`src/rtl/dac_sched_pkg.sv`:
```
// rtl/dac_sched_pkg.sv - shared types, defaults and round-robin pick for the DAC frame scheduler
package dac_sched_pkg;

  localparam int DATA_W_DEF = 14;
  localparam logic [DATA_W_DEF-1:0] IDLE_CODE_DEF = 14'h2000;
  localparam int MAX_CH = 8;
  localparam int CH_W_MAX = 3;

  typedef struct packed {
    logic [CH_W_MAX-1:0]   ch;
    logic [DATA_W_DEF-1:0] data;
  } sched_entry_t;

  typedef struct packed {
    logic                found;
    logic [CH_W_MAX-1:0] idx;
  } rr_pick_t;

  // Descending scan so the last hit written is the one closest after ptr.
  function automatic rr_pick_t rr_pick(input logic [MAX_CH-1:0] valid,
                                       input logic [CH_W_MAX-1:0] ptr,
                                       input int num_ch);
    rr_pick_t            res;
    logic [CH_W_MAX-1:0] c;
    res = '0;
    for (int k = MAX_CH - 1; k >= 0; k--) begin
      if (k < num_ch) begin
        c = CH_W_MAX'((int'(ptr) + k) % num_ch);
        if (valid[c]) begin
          res.found = 1'b1;
          res.idx   = c;
        end
      end
    end
    return res;
  endfunction

endpackage

```
`src/rtl/dac_sched_fifo.sv`:
```
// rtl/dac_sched_fifo.sv - single-clock sample FIFO with occupancy level
module dac_sched_fifo import dac_sched_pkg::*; #(
  parameter int WIDTH = CH_W_MAX + DATA_W_DEF,
  parameter int DEPTH = 4,
  localparam int AW = $clog2(DEPTH)
) (
  input  logic             clk_i,
  input  logic             reset_i,
  input  logic             push_i,
  input  logic [WIDTH-1:0] wdata_i,
  input  logic             pop_i,
  output logic [WIDTH-1:0] rdata_o,
  output logic             full_o,
  output logic             empty_o,
  output logic [AW:0]      level_o
);

  logic [WIDTH-1:0] mem_q [DEPTH];
  logic [AW-1:0]    wr_ptr_q;
  logic [AW-1:0]    rd_ptr_q;
  logic [AW:0]      level_q;
  logic             do_push;
  logic             do_pop;

  assign full_o  = (level_q == (AW+1)'(DEPTH));
  assign empty_o = (level_q == '0);
  assign do_push = push_i && !full_o;
  assign do_pop  = pop_i && !empty_o;
  assign rdata_o = mem_q[rd_ptr_q];
  assign level_o = level_q;

  always_ff @(posedge clk_i) begin
    if (reset_i) begin
      wr_ptr_q <= '0;
      rd_ptr_q <= '0;
      level_q  <= '0;
    end else begin
      if (do_push) begin
        mem_q[wr_ptr_q] <= wdata_i;
        wr_ptr_q        <= wr_ptr_q + 1'b1;
      end
      if (do_pop) begin
        rd_ptr_q <= rd_ptr_q + 1'b1;
      end
      level_q <= level_q + (AW+1)'(do_push) - (AW+1)'(do_pop);
    end
  end

endmodule

```
`src/rtl/dac_frame_scheduler.sv`:
```
// rtl/dac_frame_scheduler.sv - round-robin sample arbiter feeding one DAC word per frame
module dac_frame_scheduler import dac_sched_pkg::*; #(
  parameter int NUM_CH = 4,
  parameter int DATA_W = DATA_W_DEF,
  parameter int FRAME_CLKS = 8,
  parameter int FIFO_DEPTH = 4,
  parameter logic [DATA_W-1:0] IDLE_CODE = DATA_W'(IDLE_CODE_DEF),
  localparam int CH_W = $clog2(NUM_CH),
  localparam int LVL_W = $clog2(FIFO_DEPTH) + 1,
  localparam int TMR_W = $clog2(FRAME_CLKS)
) (
  input  logic                     clk_i,
  input  logic                     reset_i,
  input  logic                     enable_i,
  input  logic                     hold_last_i,
  input  logic [NUM_CH-1:0]        req_valid_i,
  input  logic [NUM_CH*DATA_W-1:0] req_data_i,
  output logic [NUM_CH-1:0]        req_ready_o,
  output logic [DATA_W-1:0]        data_out_o,
  output logic [CH_W-1:0]          ch_out_o,
  output logic                     out_valid_o,
  output logic                     frame_start_o,
  output logic [LVL_W-1:0]         fifo_level_o,
  output logic [15:0]              underflow_cnt_o
);

  rr_pick_t                 pick;
  logic [CH_W-1:0]          ptr_q, ptr_d;
  logic [CH_W-1:0]          grant_idx;
  logic                     grant;
  logic [DATA_W-1:0]        data_sel;
  logic                     fifo_full, fifo_empty, pop;
  logic [CH_W+DATA_W-1:0]   fifo_wdata, fifo_rdata;
  logic [TMR_W-1:0]         timer_q;
  logic                     boundary;
  logic [DATA_W-1:0]        data_out_q;
  logic [CH_W-1:0]          ch_out_q;
  logic                     out_valid_q, frame_start_q;
  logic [15:0]              underflow_cnt_q;

  // Full is judged on the registered level, so a same-cycle pop never frees a slot for a grant.
  always_comb begin
    pick        = rr_pick(MAX_CH'(req_valid_i), CH_W_MAX'(ptr_q), NUM_CH);
    grant_idx   = CH_W'(pick.idx);
    grant       = pick.found && !fifo_full;
    req_ready_o = '0;
    data_sel    = '0;
    ptr_d       = ptr_q;
    if (grant) begin
      req_ready_o[grant_idx] = 1'b1;
      for (int i = 0; i < NUM_CH; i++) begin
        if (grant_idx == CH_W'(i)) data_sel = req_data_i[i*DATA_W +: DATA_W];
      end
      ptr_d = (grant_idx == CH_W'(NUM_CH - 1)) ? '0 : grant_idx + 1'b1;
    end
  end

  assign fifo_wdata = {grant_idx, data_sel};
  assign boundary   = enable_i && (timer_q == TMR_W'(FRAME_CLKS - 1));
  assign pop        = boundary && !fifo_empty;

  dac_sched_fifo #(
    .WIDTH (CH_W + DATA_W),
    .DEPTH (FIFO_DEPTH)
  ) u_fifo (
    .clk_i   (clk_i),
    .reset_i (reset_i),
    .push_i  (grant),
    .wdata_i (fifo_wdata),
    .pop_i   (pop),
    .rdata_o (fifo_rdata),
    .full_o  (fifo_full),
    .empty_o (fifo_empty),
    .level_o (fifo_level_o)
  );

  always_ff @(posedge clk_i) begin
    if (reset_i) begin
      ptr_q           <= '0;
      timer_q         <= '0;
      data_out_q      <= IDLE_CODE;
      ch_out_q        <= '0;
      out_valid_q     <= 1'b0;
      frame_start_q   <= 1'b0;
      underflow_cnt_q <= '0;
    end else begin
      ptr_q         <= ptr_d;
      frame_start_q <= boundary;
      if (!enable_i || boundary) timer_q <= '0;
      else                       timer_q <= timer_q + 1'b1;
      if (boundary) begin
        if (!fifo_empty) begin
          {ch_out_q, data_out_q} <= fifo_rdata;
          out_valid_q            <= 1'b1;
        end else begin
          out_valid_q <= 1'b0;
          if (!hold_last_i) data_out_q <= IDLE_CODE;
          if (underflow_cnt_q != 16'hFFFF) underflow_cnt_q <= underflow_cnt_q + 1'b1;
        end
      end
    end
  end

  assign data_out_o      = data_out_q;
  assign ch_out_o        = ch_out_q;
  assign out_valid_o     = out_valid_q;
  assign frame_start_o   = frame_start_q;
  assign underflow_cnt_o = underflow_cnt_q;

endmodule

```
`config.mk`:
```
export PLATFORM = asap7
export DESIGN_NAME = dac_frame_scheduler
export DESIGN_NICKNAME = d
export VERILOG_FILES = /design/src/rtl/dac_sched_pkg.sv /design/src/rtl/dac_sched_fifo.sv /design/src/rtl/dac_frame_scheduler.sv
export SDC_FILE = /design/constraint.sdc
export NUM_CORES = 1
export LEC_CHECK = 0
export ABC_AREA = 1
export ABC_CLOCK_PERIOD_IN_PS = 520
export BUFFER_PORTS_ARGS = -buffer_cell BUFx3_ASAP7_75t_R
export CAP_MARGIN = 30
export CORE_ASPECT_RATIO = 0.5
export CORE_MARGIN = 1
export CORE_UTILIZATION = 44
export CORNER = BC
export CTS_CLUSTER_DIAMETER = 5
export DETAILED_ROUTE_END_ITERATION = 7
export PLACE_DENSITY = 0.64
export SETUP_SLACK_MARGIN = 10.0
export SLEW_MARGIN = 0
export SYNTH_ARGS = -nofsm -noshare
export SYNTH_HDL_FRONTEND = slang
export SYNTH_HIERARCHICAL = 1
export SYNTH_MINIMUM_KEEP_SIZE = 0
export SYNTH_SLANG_ARGS = --single-unit
```
`constraint.sdc`:
```
# times in ps, capacitances in fF
create_clock -name clk_i -period 520 [get_ports clk_i]
set_clock_uncertainty 10 [all_clocks]
set_input_delay 52 -clock clk_i [delete_from_list [all_inputs] [get_ports clk_i]]
set_output_delay 52 -clock clk_i [all_outputs]
set_load 10 [all_outputs]
```
Word-level counts from Yosys, hierarchy flattened

Memories as Yosys holds them, arrays and structs flattened. A register that Yosys moved wholly into a read port is not among the register bits.
Cells that the tools add are included.

Input bits: 64
Flip-flop bits (word level): 46
Bits in read-only memories: 0
Bits in latches: 0
Output and inout bits: 41
RAM bits: 64
Memories kept: 1

Memory list:

| name         | depth | width | rd ports | clocked after Yosys merged registers in | wr ports | RTL line             | RTL |
|---|---|---|---|---|---|---|---|
| u_fifo.mem_q | 4     | 16    | 1        | 1                                       | 1        | dac_sched_fifo.sv:18 | `logic [WIDTH-1:0] mem_q [DEPTH];` |

Add/subtract/negate cells: 10
Bitwise logic cells: 4
Div/mod/pow operators: 0
Muxes and demuxes: 29
Equality and inequality tests: 7
$lt $le $gt $ge: 6
Multipliers: 0
Reductions and logical operators: 19
Shift-type cells: 0

Operator list:

| cell                  | count |
|---|---|
| $mux 14               | 7 |
| $mux 4                | 5 |
| $add 16x1->16 const B | 1 |
| $ne 16x16->1 const B  | 1 |
| $lt 3x4->1 const B    | 3 |
| $bmux 1 s3            | 3 |
| $mux 1                | 9 |
| $add 2x1->2 const B   | 4 |
| $reduce_or 2->1       | 4 |
| $eq 3x3->1 const B    | 2 |
| $logic_and 1x1->1     | 6 |
| $mux 2                | 3 |
| $add 2x2->2 const B   | 2 |
| $eq 2x2->1 const B    | 2 |
| $lt 2x4->1 const B    | 1 |
| $reduce_and 2->1      | 2 |
| $add 3x1->3           | 1 |
| $add 3x1->3 const B   | 1 |
| $and 1x1->1 const A   | 3 |
| $logic_not 1->1       | 3 |
| $logic_not 3->1       | 1 |
| $lt 2x3->1 const B    | 1 |
| $reduce_and 3->1      | 1 |
| $sub 3x1->3           | 1 |
| 8 further kinds       | 8 |

Logic depth before layout (Yosys ltp)

Gate-level depths: netlist of the first run.

Word-level depth: 15
Gate-level depth with buffers: 15

Modules after synthesis

Netlist of the first run, hierarchy kept.

Modules (own cells, without submodules):

| module              | area each (um^2) | cells an instance | times used |
|---|---|---|---|
| dac_sched_fifo      | 48.901           | 368               | 1 |
| dac_frame_scheduler | 47.429           | 455               | 1 |

Worst setup path before layout of the first run

Ideal clock, no wire load.

Kind: flip-flop to output port
From: register ptr_q[0]
To: output req_ready_o[2]
Slack: 216.3 ps
Data arrival time: 241.7 ps
Cell stages (with the launch flop): 11
Buffers on the path: 3
Cell sequence: DFFHQNx1 > BUFx12f > BUFx6f > XNOR2x2 > OAI21x1 > NAND2x1 > OAI21x1 > NOR2x1 > OAI21x1 > BUFx12f > NOR2x1

Longest elaborated chain between the ends: 14
Elaborated cells between the ends (all ways): 28
Those cells by class: 3 x add/sub; 2 x order compare; 15 x mux; 3 x bitwise; 5 x reduce/logical

Ends and longest elaborated chain:

| item                                                                  | RTL line                  | RTL |
|---|---|---|
| start: declaration                                                    | dac_frame_scheduler.sv:28 | `logic [CH_W-1:0] ptr_q, ptr_d;` |
| start signal: assignment                                              | dac_frame_scheduler.sv:87 | `ptr_q <= ptr_d;` |
| $add 2x2->2                                                           | dac_sched_pkg.sv:28       | `c = CH_W_MAX'((int'(ptr) + k) % num_ch);` |
| $reduce_or 2->1 (no source line)                                      | --                        |  |
| $and 1x1->1 (no source line)                                          | --                        |  |
| $bmux 1 s3                                                            | dac_sched_pkg.sv:29       | `if (valid[c]) begin` |
| $mux 1 (not written as such)                                          | dac_sched_pkg.sv:29       |  |
| $mux 4 (3 in series)                                                  | dac_sched_pkg.sv:29       |  |
| $mux 4 *                                                              | dac_sched_pkg.sv:29       |  |
| $lt 2x3->1 (not written as such) / $ge 2x1->1 (equally long branches) | dac_frame_scheduler.sv:50 | `req_ready_o[grant_idx] = 1'b1;` |
| $logic_and 1x1->1 (not written as such)                               | dac_frame_scheduler.sv:50 |  |
| $mux 1 (not written as such)                                          | dac_frame_scheduler.sv:50 |  |
| $demux 1 s2                                                           | dac_frame_scheduler.sv:50 |  |
| $mux 4 *                                                              | dac_frame_scheduler.sv:49 | `if (grant) begin` |
| end: declaration                                                      | dac_frame_scheduler.sv:18 | `output logic [NUM_CH-1:0] req_ready_o,` |

Mark *: on every way between the ends. The rest lies on a longest branch, timed or not. The select of a mux whose other input is x is not followed.

Worst setup path after layout of the first run

Same ends and word-level chain as after synthesis.

==> results of run 1 <==
==> through the flow <==
stage	instance area, µm²	power [µW]	worst slack [ps]	hold WS [ps]
final	106	1830	64.3	10.1
after global routing	106	1900	49.7	7.53
after floorplan	96.3	1550	216	30.0
after global placement	104	1630	129	31.7
after CTS	106	1830	65.9	8.41
after detailed placement	104	1640	127	32.4
==> sequential cells by signal, summed over array words and instances (netlist names), named ones only <==
name             flops
ch_out_o             2
data_out_o          14
frame_start_o        1
out_valid_o          1
ptr_q                2
timer_q              3
u_fifo/level_o       3
u_fifo/mem_q        64
u_fifo/rd_ptr_q      2
u_fifo/wr_ptr_q      2
underflow_cnt_o     16
==> cell type report <==
| class | instances | area (µm²) | area share (%) |
|---|---|---|---|
| inverters | 142 | 6.34 | 5.96 |
| clock inverters | 4 | 0.598 | 0.561 |
| clock buffers | 12 | 1.66 | 1.56 |
| multi-input cells | 525 | 52.8 | 49.6 |
| well taps | 76 | 2.22 | 2.08 |
| repair buffers | 114 | 10.2 | 9.59 |
| flip-flops and latches | 112 | 32.7 | 30.7 |
==> power by group <==
part	internal (µW)	switching, µW	leakage (µW)	total (µW)
Combinational	361	675	0.0426	1040
Sequential	516	70.9	0.0178	587
Clock	88.8	115	0.00171	204
Total	966	861	0.0621	1830
==> worst paths after layout <==
kind | depth (start not counted) | startpoint | to | slack (ps)
worst min register to register | 2 | u_fifo/mem_q[3][9] | u_fifo/mem_q[3][9] | 33
worst max-delay path | 8 | ptr_q[0] | req_ready_o[2] | 64
worst max register to register | 13 | ptr_q[0] | u_fifo/mem_q[1][1] | 132
worst min-delay path | 2 | reset_i | underflow_cnt_o[7] | 10
==> logic make-up after synthesis <==
logic type,after synthesis,synth area share (%)
AOI/OAI and AO/OA,273,29.2
and+or+nand+nor,238,23.3
buffers and inverters,186,11.3
DFF,112,33.9
xor gates and xnor gates,13,2.16
adders and majority gates,1,0.212
==> placed cells by master (no fill, tap or decap), types with 3 or more instances in the layout <==
master / Yosys / final
AND2x2: 19 / 19
AND3x1: 6 / 6
AO21x1: 135 / 135
AO22x1: 14 / 14
AOI21x1: 27 / 27
BUFx3: 4 / 112
BUFx4: 0 / 9
DFFHQNx1: 112 / 112
INVx1: 137 / 137
INVx2: 3 / 3
INVx3: 1 / 3
NAND2x1: 48 / 48
NAND2x2: 4 / 4
NAND3x1: 3 / 3
NOR2x1: 139 / 139
NOR2x2: 9 / 9
OA211x2: 3 / 3
OA21x2: 6 / 6
OAI21x1: 87 / 87
XOR2x2: 11 / 11
==> metal layers <==
| metal | vias up | part of all wire, % | GRT usage (%) |
|---|---|---|---|
| M5 | 0 | 1.9 | 1.39 |
| M1 | 2758 | - | - |
| M7 | - | 0 | 0 |
| M2 | 3446 | 46 | 21.0 |
| M6 | 0 | 0 | 0 |
| M3 | 329 | 43 | 15.2 |
| M4 | 51 | 9.2 | 3.00 |
==> worst max-delay path, cell delays in order, from the launching register on <==
cell and delay [ps]:
DFFHQNx1 99, XOR2x2 47, NOR2x1 14, NOR2x1 10
AOI21x1 13, NOR2x1 17, OAI21x1 83, NOR2x1 21
BUFx3 27
==> impl_metrics.tcl, run 1 <==
set metrics [dict create \
    pin_count 105 \
    synthFlopType "DFFHQNx1" \
    wl_m2_um 877 \
    cts_tree "built" \
    coreArea_um2 214 \
    wl_m4_um 176 \
    rows 38 \
    utilization_pct 49.7 \
    hold_viol 0 \
    die_y_um 12.5 \
    start_util_pct 44.9 \
    synthCells 823 \
    clockRootBuffer "BUFx4" \
    relSlewSlack_pct 42.4 \
    final_cells 985 \
    clock_path_buffers 2 \
    yosysMostFrequentCell "NOR2x1" \
    n_fill_cell 1161 \
    rsz0062_at_grt "no" \
    vias 6584 \
    hp-class "in -> reg" \
    setup_violations 0 \
    drt_iter0_drc 120 \
    yosys-top-cells-area "DFFHQNx1 (34%), NOR2x1 (13%), AO21x1 (12%), OAI21x1 (11%), INVx1 (6.2%)" \
    path_class "reg -> out" \
    clk_pin_slew_ps 26 \
    yosysSeqAreaShare_pct 33.9 \
    wl_per_cell_um 1.94 \
    vias_per_cell 6.68 \
    clkLatencyLatePin_ps 53 \
    cts_sinks 112 \
    arrival_ps 394 \
    synth_area_leader_cell "DFFHQNx1" \
    ir_drop_v 0.00483 \
    grt_pass1_wl_um 3070 \
    min_period_ps 456 \
    tightest_slew_ps 184 \
    gp_congestion 0.555 \
    critPathMaxFanout 17 \
    maxCapViolCount 0 \
    die_area_um2 286 \
    postCtsSetupRepairBufs 0 \
    finalCritPeriodShare_pct 87.6 \
    wl_um 1910 \
    start_kind "flop" \
    drc 0 \
    dp.cells 969 \
    cellLeakagePower_uw 0.0621 \
    ys_top_cells_by_count "NOR2x1 (139), INVx1 (137), AO21x1 (135)" \
    numPortBuffers 104 \
    cts_resized 0 \
    ant_nets 0 \
    cts_hold_buf 0 \
    fmax_mhz 2190 \
    dp_hpwl_um 1400 \
    grt_max_degree 40 \
    drive_above_1_share_pct 21.0 \
    avgSynthCellArea_um2 0.117 \
    synthArstFlopShare_pct 0 \
    synth_warnings 33 \
    grt_pass1_vias 6249 \
    totalNegativeSetupSlack_ps 0 \
    routed-wl-m3_um 817 \
    synth_top_area_share_pct 33.9 \
    area_growth_pct 10.5 \
    track_usage_pct 8.34 \
    end_kind "output pin" \
    synth_cell_types 32 \
    worstPathRequired_ps 458 \
    synth-seq-cells 112 \
    power_density_nw_per_um2 17200 \
    drv_slew 0 \
    die_width_um 22.9 \
    cts_inserted_buffers 9 \
    nets 969 \
    synth_nets 888 \
    syn_area_um2 96.3 \
    diodes 0 \
    cts_max_level 3 \
    status "finished, final reports clean" \
    grt_remaining_overflow 0 \
    first_pass_iters 4 \
]
(Power assumes the default switching activity.)
==> run 2: changes to the inputs <==
- ABC_AREA: 1 -> unset
- ABC_CLOCK_PERIOD_IN_PS: 520 -> 530
- PLACE_DENSITY: 0.64 -> 0.65
- REMOVE_ABC_BUFFERS: unset -> 1
- clock period: 520 -> 530 ps (I/O delays scaled with it)
==> run 2 against run 1 <==
Effect of this change: combinational power is 49% lower; die area shrank 7.6%; total power fell by 27%; final cell count is 14% lower; synthesized cell count is 14% lower; design area down 8.3%; first-iteration DRC count grew 25%; non-clock buffer count down 7; highest routed layer unchanged.
==> impl_metrics.tcl, run 2 <==
set metrics [dict create \
    status "finished, final reports clean" \
    critPathMaxFanout 31 \
    finalCritPeriodShare_pct 78.5 \
    grt_pass1_wl_um 2920 \
    dpl_cell_area_um2 94.5 \
    die_area_um2 264 \
    utilization_pct 50.4 \
    ant_nets 0 \
    vias 6320 \
    coreArea_um2 194 \
    rows 36 \
    ir_drop_v 0.00443 \
    first_pass_iters 4 \
    power_density_nw_per_um2 13600 \
    diodes 0 \
    path_class "reg -> out" \
    vias_per_cell 7.43 \
    yosysSeqAreaShare_pct 37.1 \
    avgSynthCellArea_um2 0.124 \
    drt_iter0_drc 150 \
    arrival_ps 353 \
    fmax_mhz 2400 \
    nets 839 \
    synth-seq-cells 112 \
    wl_um 1850 \
    end_kind "output pin" \
    start_util_pct 45.4 \
    synth_warnings 33 \
    cellLeakagePower_uw 0.0614 \
    synth_top_area_share_pct 37.1 \
    clkLatencyLatePin_ps 52 \
    syn_area_um2 88.0 \
    grt_remaining_overflow 0 \
    wl_per_cell_um 2.17 \
    rsz0062_at_grt "no" \
    layout.cells.most_common_list "DFFHQNx1 (111), BUFx3 (106), INVx1 (101)" \
    max_flop_register "u_fifo/mem_q" \
    die_width_um 22.0 \
    track_usage_pct 8.51 \
    drive_above_1_share_pct 33.2 \
    synthCells 711 \
    drv_slew 0 \
    tightest_slew_ps 203 \
    cts_inserted_buffers 9 \
    hp-class "in -> reg" \
    worst_path_max_delay_cell "INVx1" \
    dp_hpwl_um 1260 \
    setup_violations 0 \
    worstSetupStartpoint "ptr_q[1]" \
    clock_path_buffers 2 \
    postCtsSetupRepairBufs 0 \
    numPortBuffers 104 \
    final_area_um2 97.7 \
    path_cells "INVx1, AO21x1, AO221x1, INVx1, AND2x2, BUFx3" \
    drc 0 \
    clk_pin_slew_ps 26 \
    yosys-top-cells-area "DFFHQNx1 (37%), AND4x1 (7.3%), AO21x1 (7.2%), INVx1 (5.0%), AND2x2 (4.4%)" \
    gp_congestion 0.538 \
    cts_max_level 3 \
    worstHoldStart "enable_i" \
    synth_area_leader_cell "DFFHQNx1" \
    synth_cell_types 43 \
    path_common_cell "INVx1" \
    pin_count 105 \
    grt_pass1_vias 5720 \
    totalNegativeSetupSlack_ps 0 \
    cts_sinks 112 \
    die_y_um 12.0 \
    worstPathRequired_ps 467 \
    ys_top_cells_by_count "DFFHQNx1 (112), INVx1 (101), AO21x1 (72)" \
    maxCapViolCount 0 \
    relSlewSlack_pct 36.6 \
    cts_hold_buf 0 \
    final_common_cell "DFFHQNx1" \
    largest_reg_flops 64 \
    grt_max_degree 65 \
    start_kind "flop" \
    clockRootBuffer "BUFx4" \
    synthFlopType "DFFHQNx1" \
    yosysMostFrequentCell "DFFHQNx1" \
    hold_viol 0 \
    area_growth_pct 11.0 \
    cts_resized 0 \
    r2r_start "ptr_q[1]" \
    cts_tree "built" \
    synthArstFlopShare_pct 0 \
    slowest_delay_ps 74 \
    min_period_ps 416 \
]
## run 2: cell count changes in the layout (fill, tap and decap cells not counted), sizes merged, moves of 9 or more
| cell | delta |
|---|---|
| NOR2 | -121 |
| AO21 | -29 |
| AO22 | +14 |
| OA211 | +22 |
| NAND2 | -28 |
| AND3 | +28 |
| OR3 | +9 |
| AND2 | +26 |
| INV | -42 |
| AND4 | +61 |
| AO221 | +15 |
| OAI21 | -82 |
## run 2: logic make-up after synthesis
group / count (synthesis) / synth area share [%]
AOI/OAI and AO/OA: 206 / 25.5
xor gates and xnor gates: 13 / 2.39
adders and majority gates: 1 / 0.232
buffers and inverters: 158 / 10.7
DFF: 112 / 37.1
and+or+nand+nor: 221 / 24.0
## run 2: layout make-up
cell class | count | area (µm²)
fill | 1070 | 96.0
timing repair buffer | 107 | 9.59
inverter | 103 | 4.58
tap | 72 | 2.10
sequential | 112 | 32.7
clock buffer | 14 | 2.17
clock inverter | 2 | 0.671
multi-input combinational | 441 | 45.9
## run 2: through the flow
step / hold WS [ps] / power, µW / instances / setup slack [ps]
3_5_place_dp: 29.1 / 1110 / 834 / 164
6_report: 6.58 / 1330 / 851 / 114
2_1_floorplan: 27.4 / 1020 / 656 / 207
4_1_cts: 4.36 / 1330 / 850 / 114
3_3_place_gp: 28.6 / 1110 / 834 / 167
5_1_grt: 3.23 / 1370 / 851 / 100
## run 2: worst paths after layout
check / endpoint / slack [ps] / cells past startpoint
worst max register to register: u_fifo/mem_q[0][5] / 175 / 7
worst min-delay path: frame_start_o / 7 / 2
worst max-delay path: req_ready_o[3] / 114 / 6
worst min register to register: underflow_cnt_o[15] / 30 / 1
## run 2: power breakdown
group | switching (µW) | internal, µW
Clock | 113 | 113
Combinational | 287 | 248
Sequential | 79.1 | 486
Total | 480 | 847
## run 2: worst max-delay path, delay by kind of cell, from the launching register on
kind | cells | cell delay, ps
simple gates | 1 | 36
buf+inv | 3 | 112
flops | 1 | 52
compound gates | 2 | 92
## run 2: per-layer routing
layer | up-vias | track usage, % | routed length, µm
M5 | 0 | 1.40 | 26
M3 | 310 | 14.0 | 749
M2 | 3378 | 22.4 | 860
M6 | 0 | 0 | 0
M1 | 2597 | - | -
M7 | - | 0 | 0
M4 | 35 | 4.25 | 209
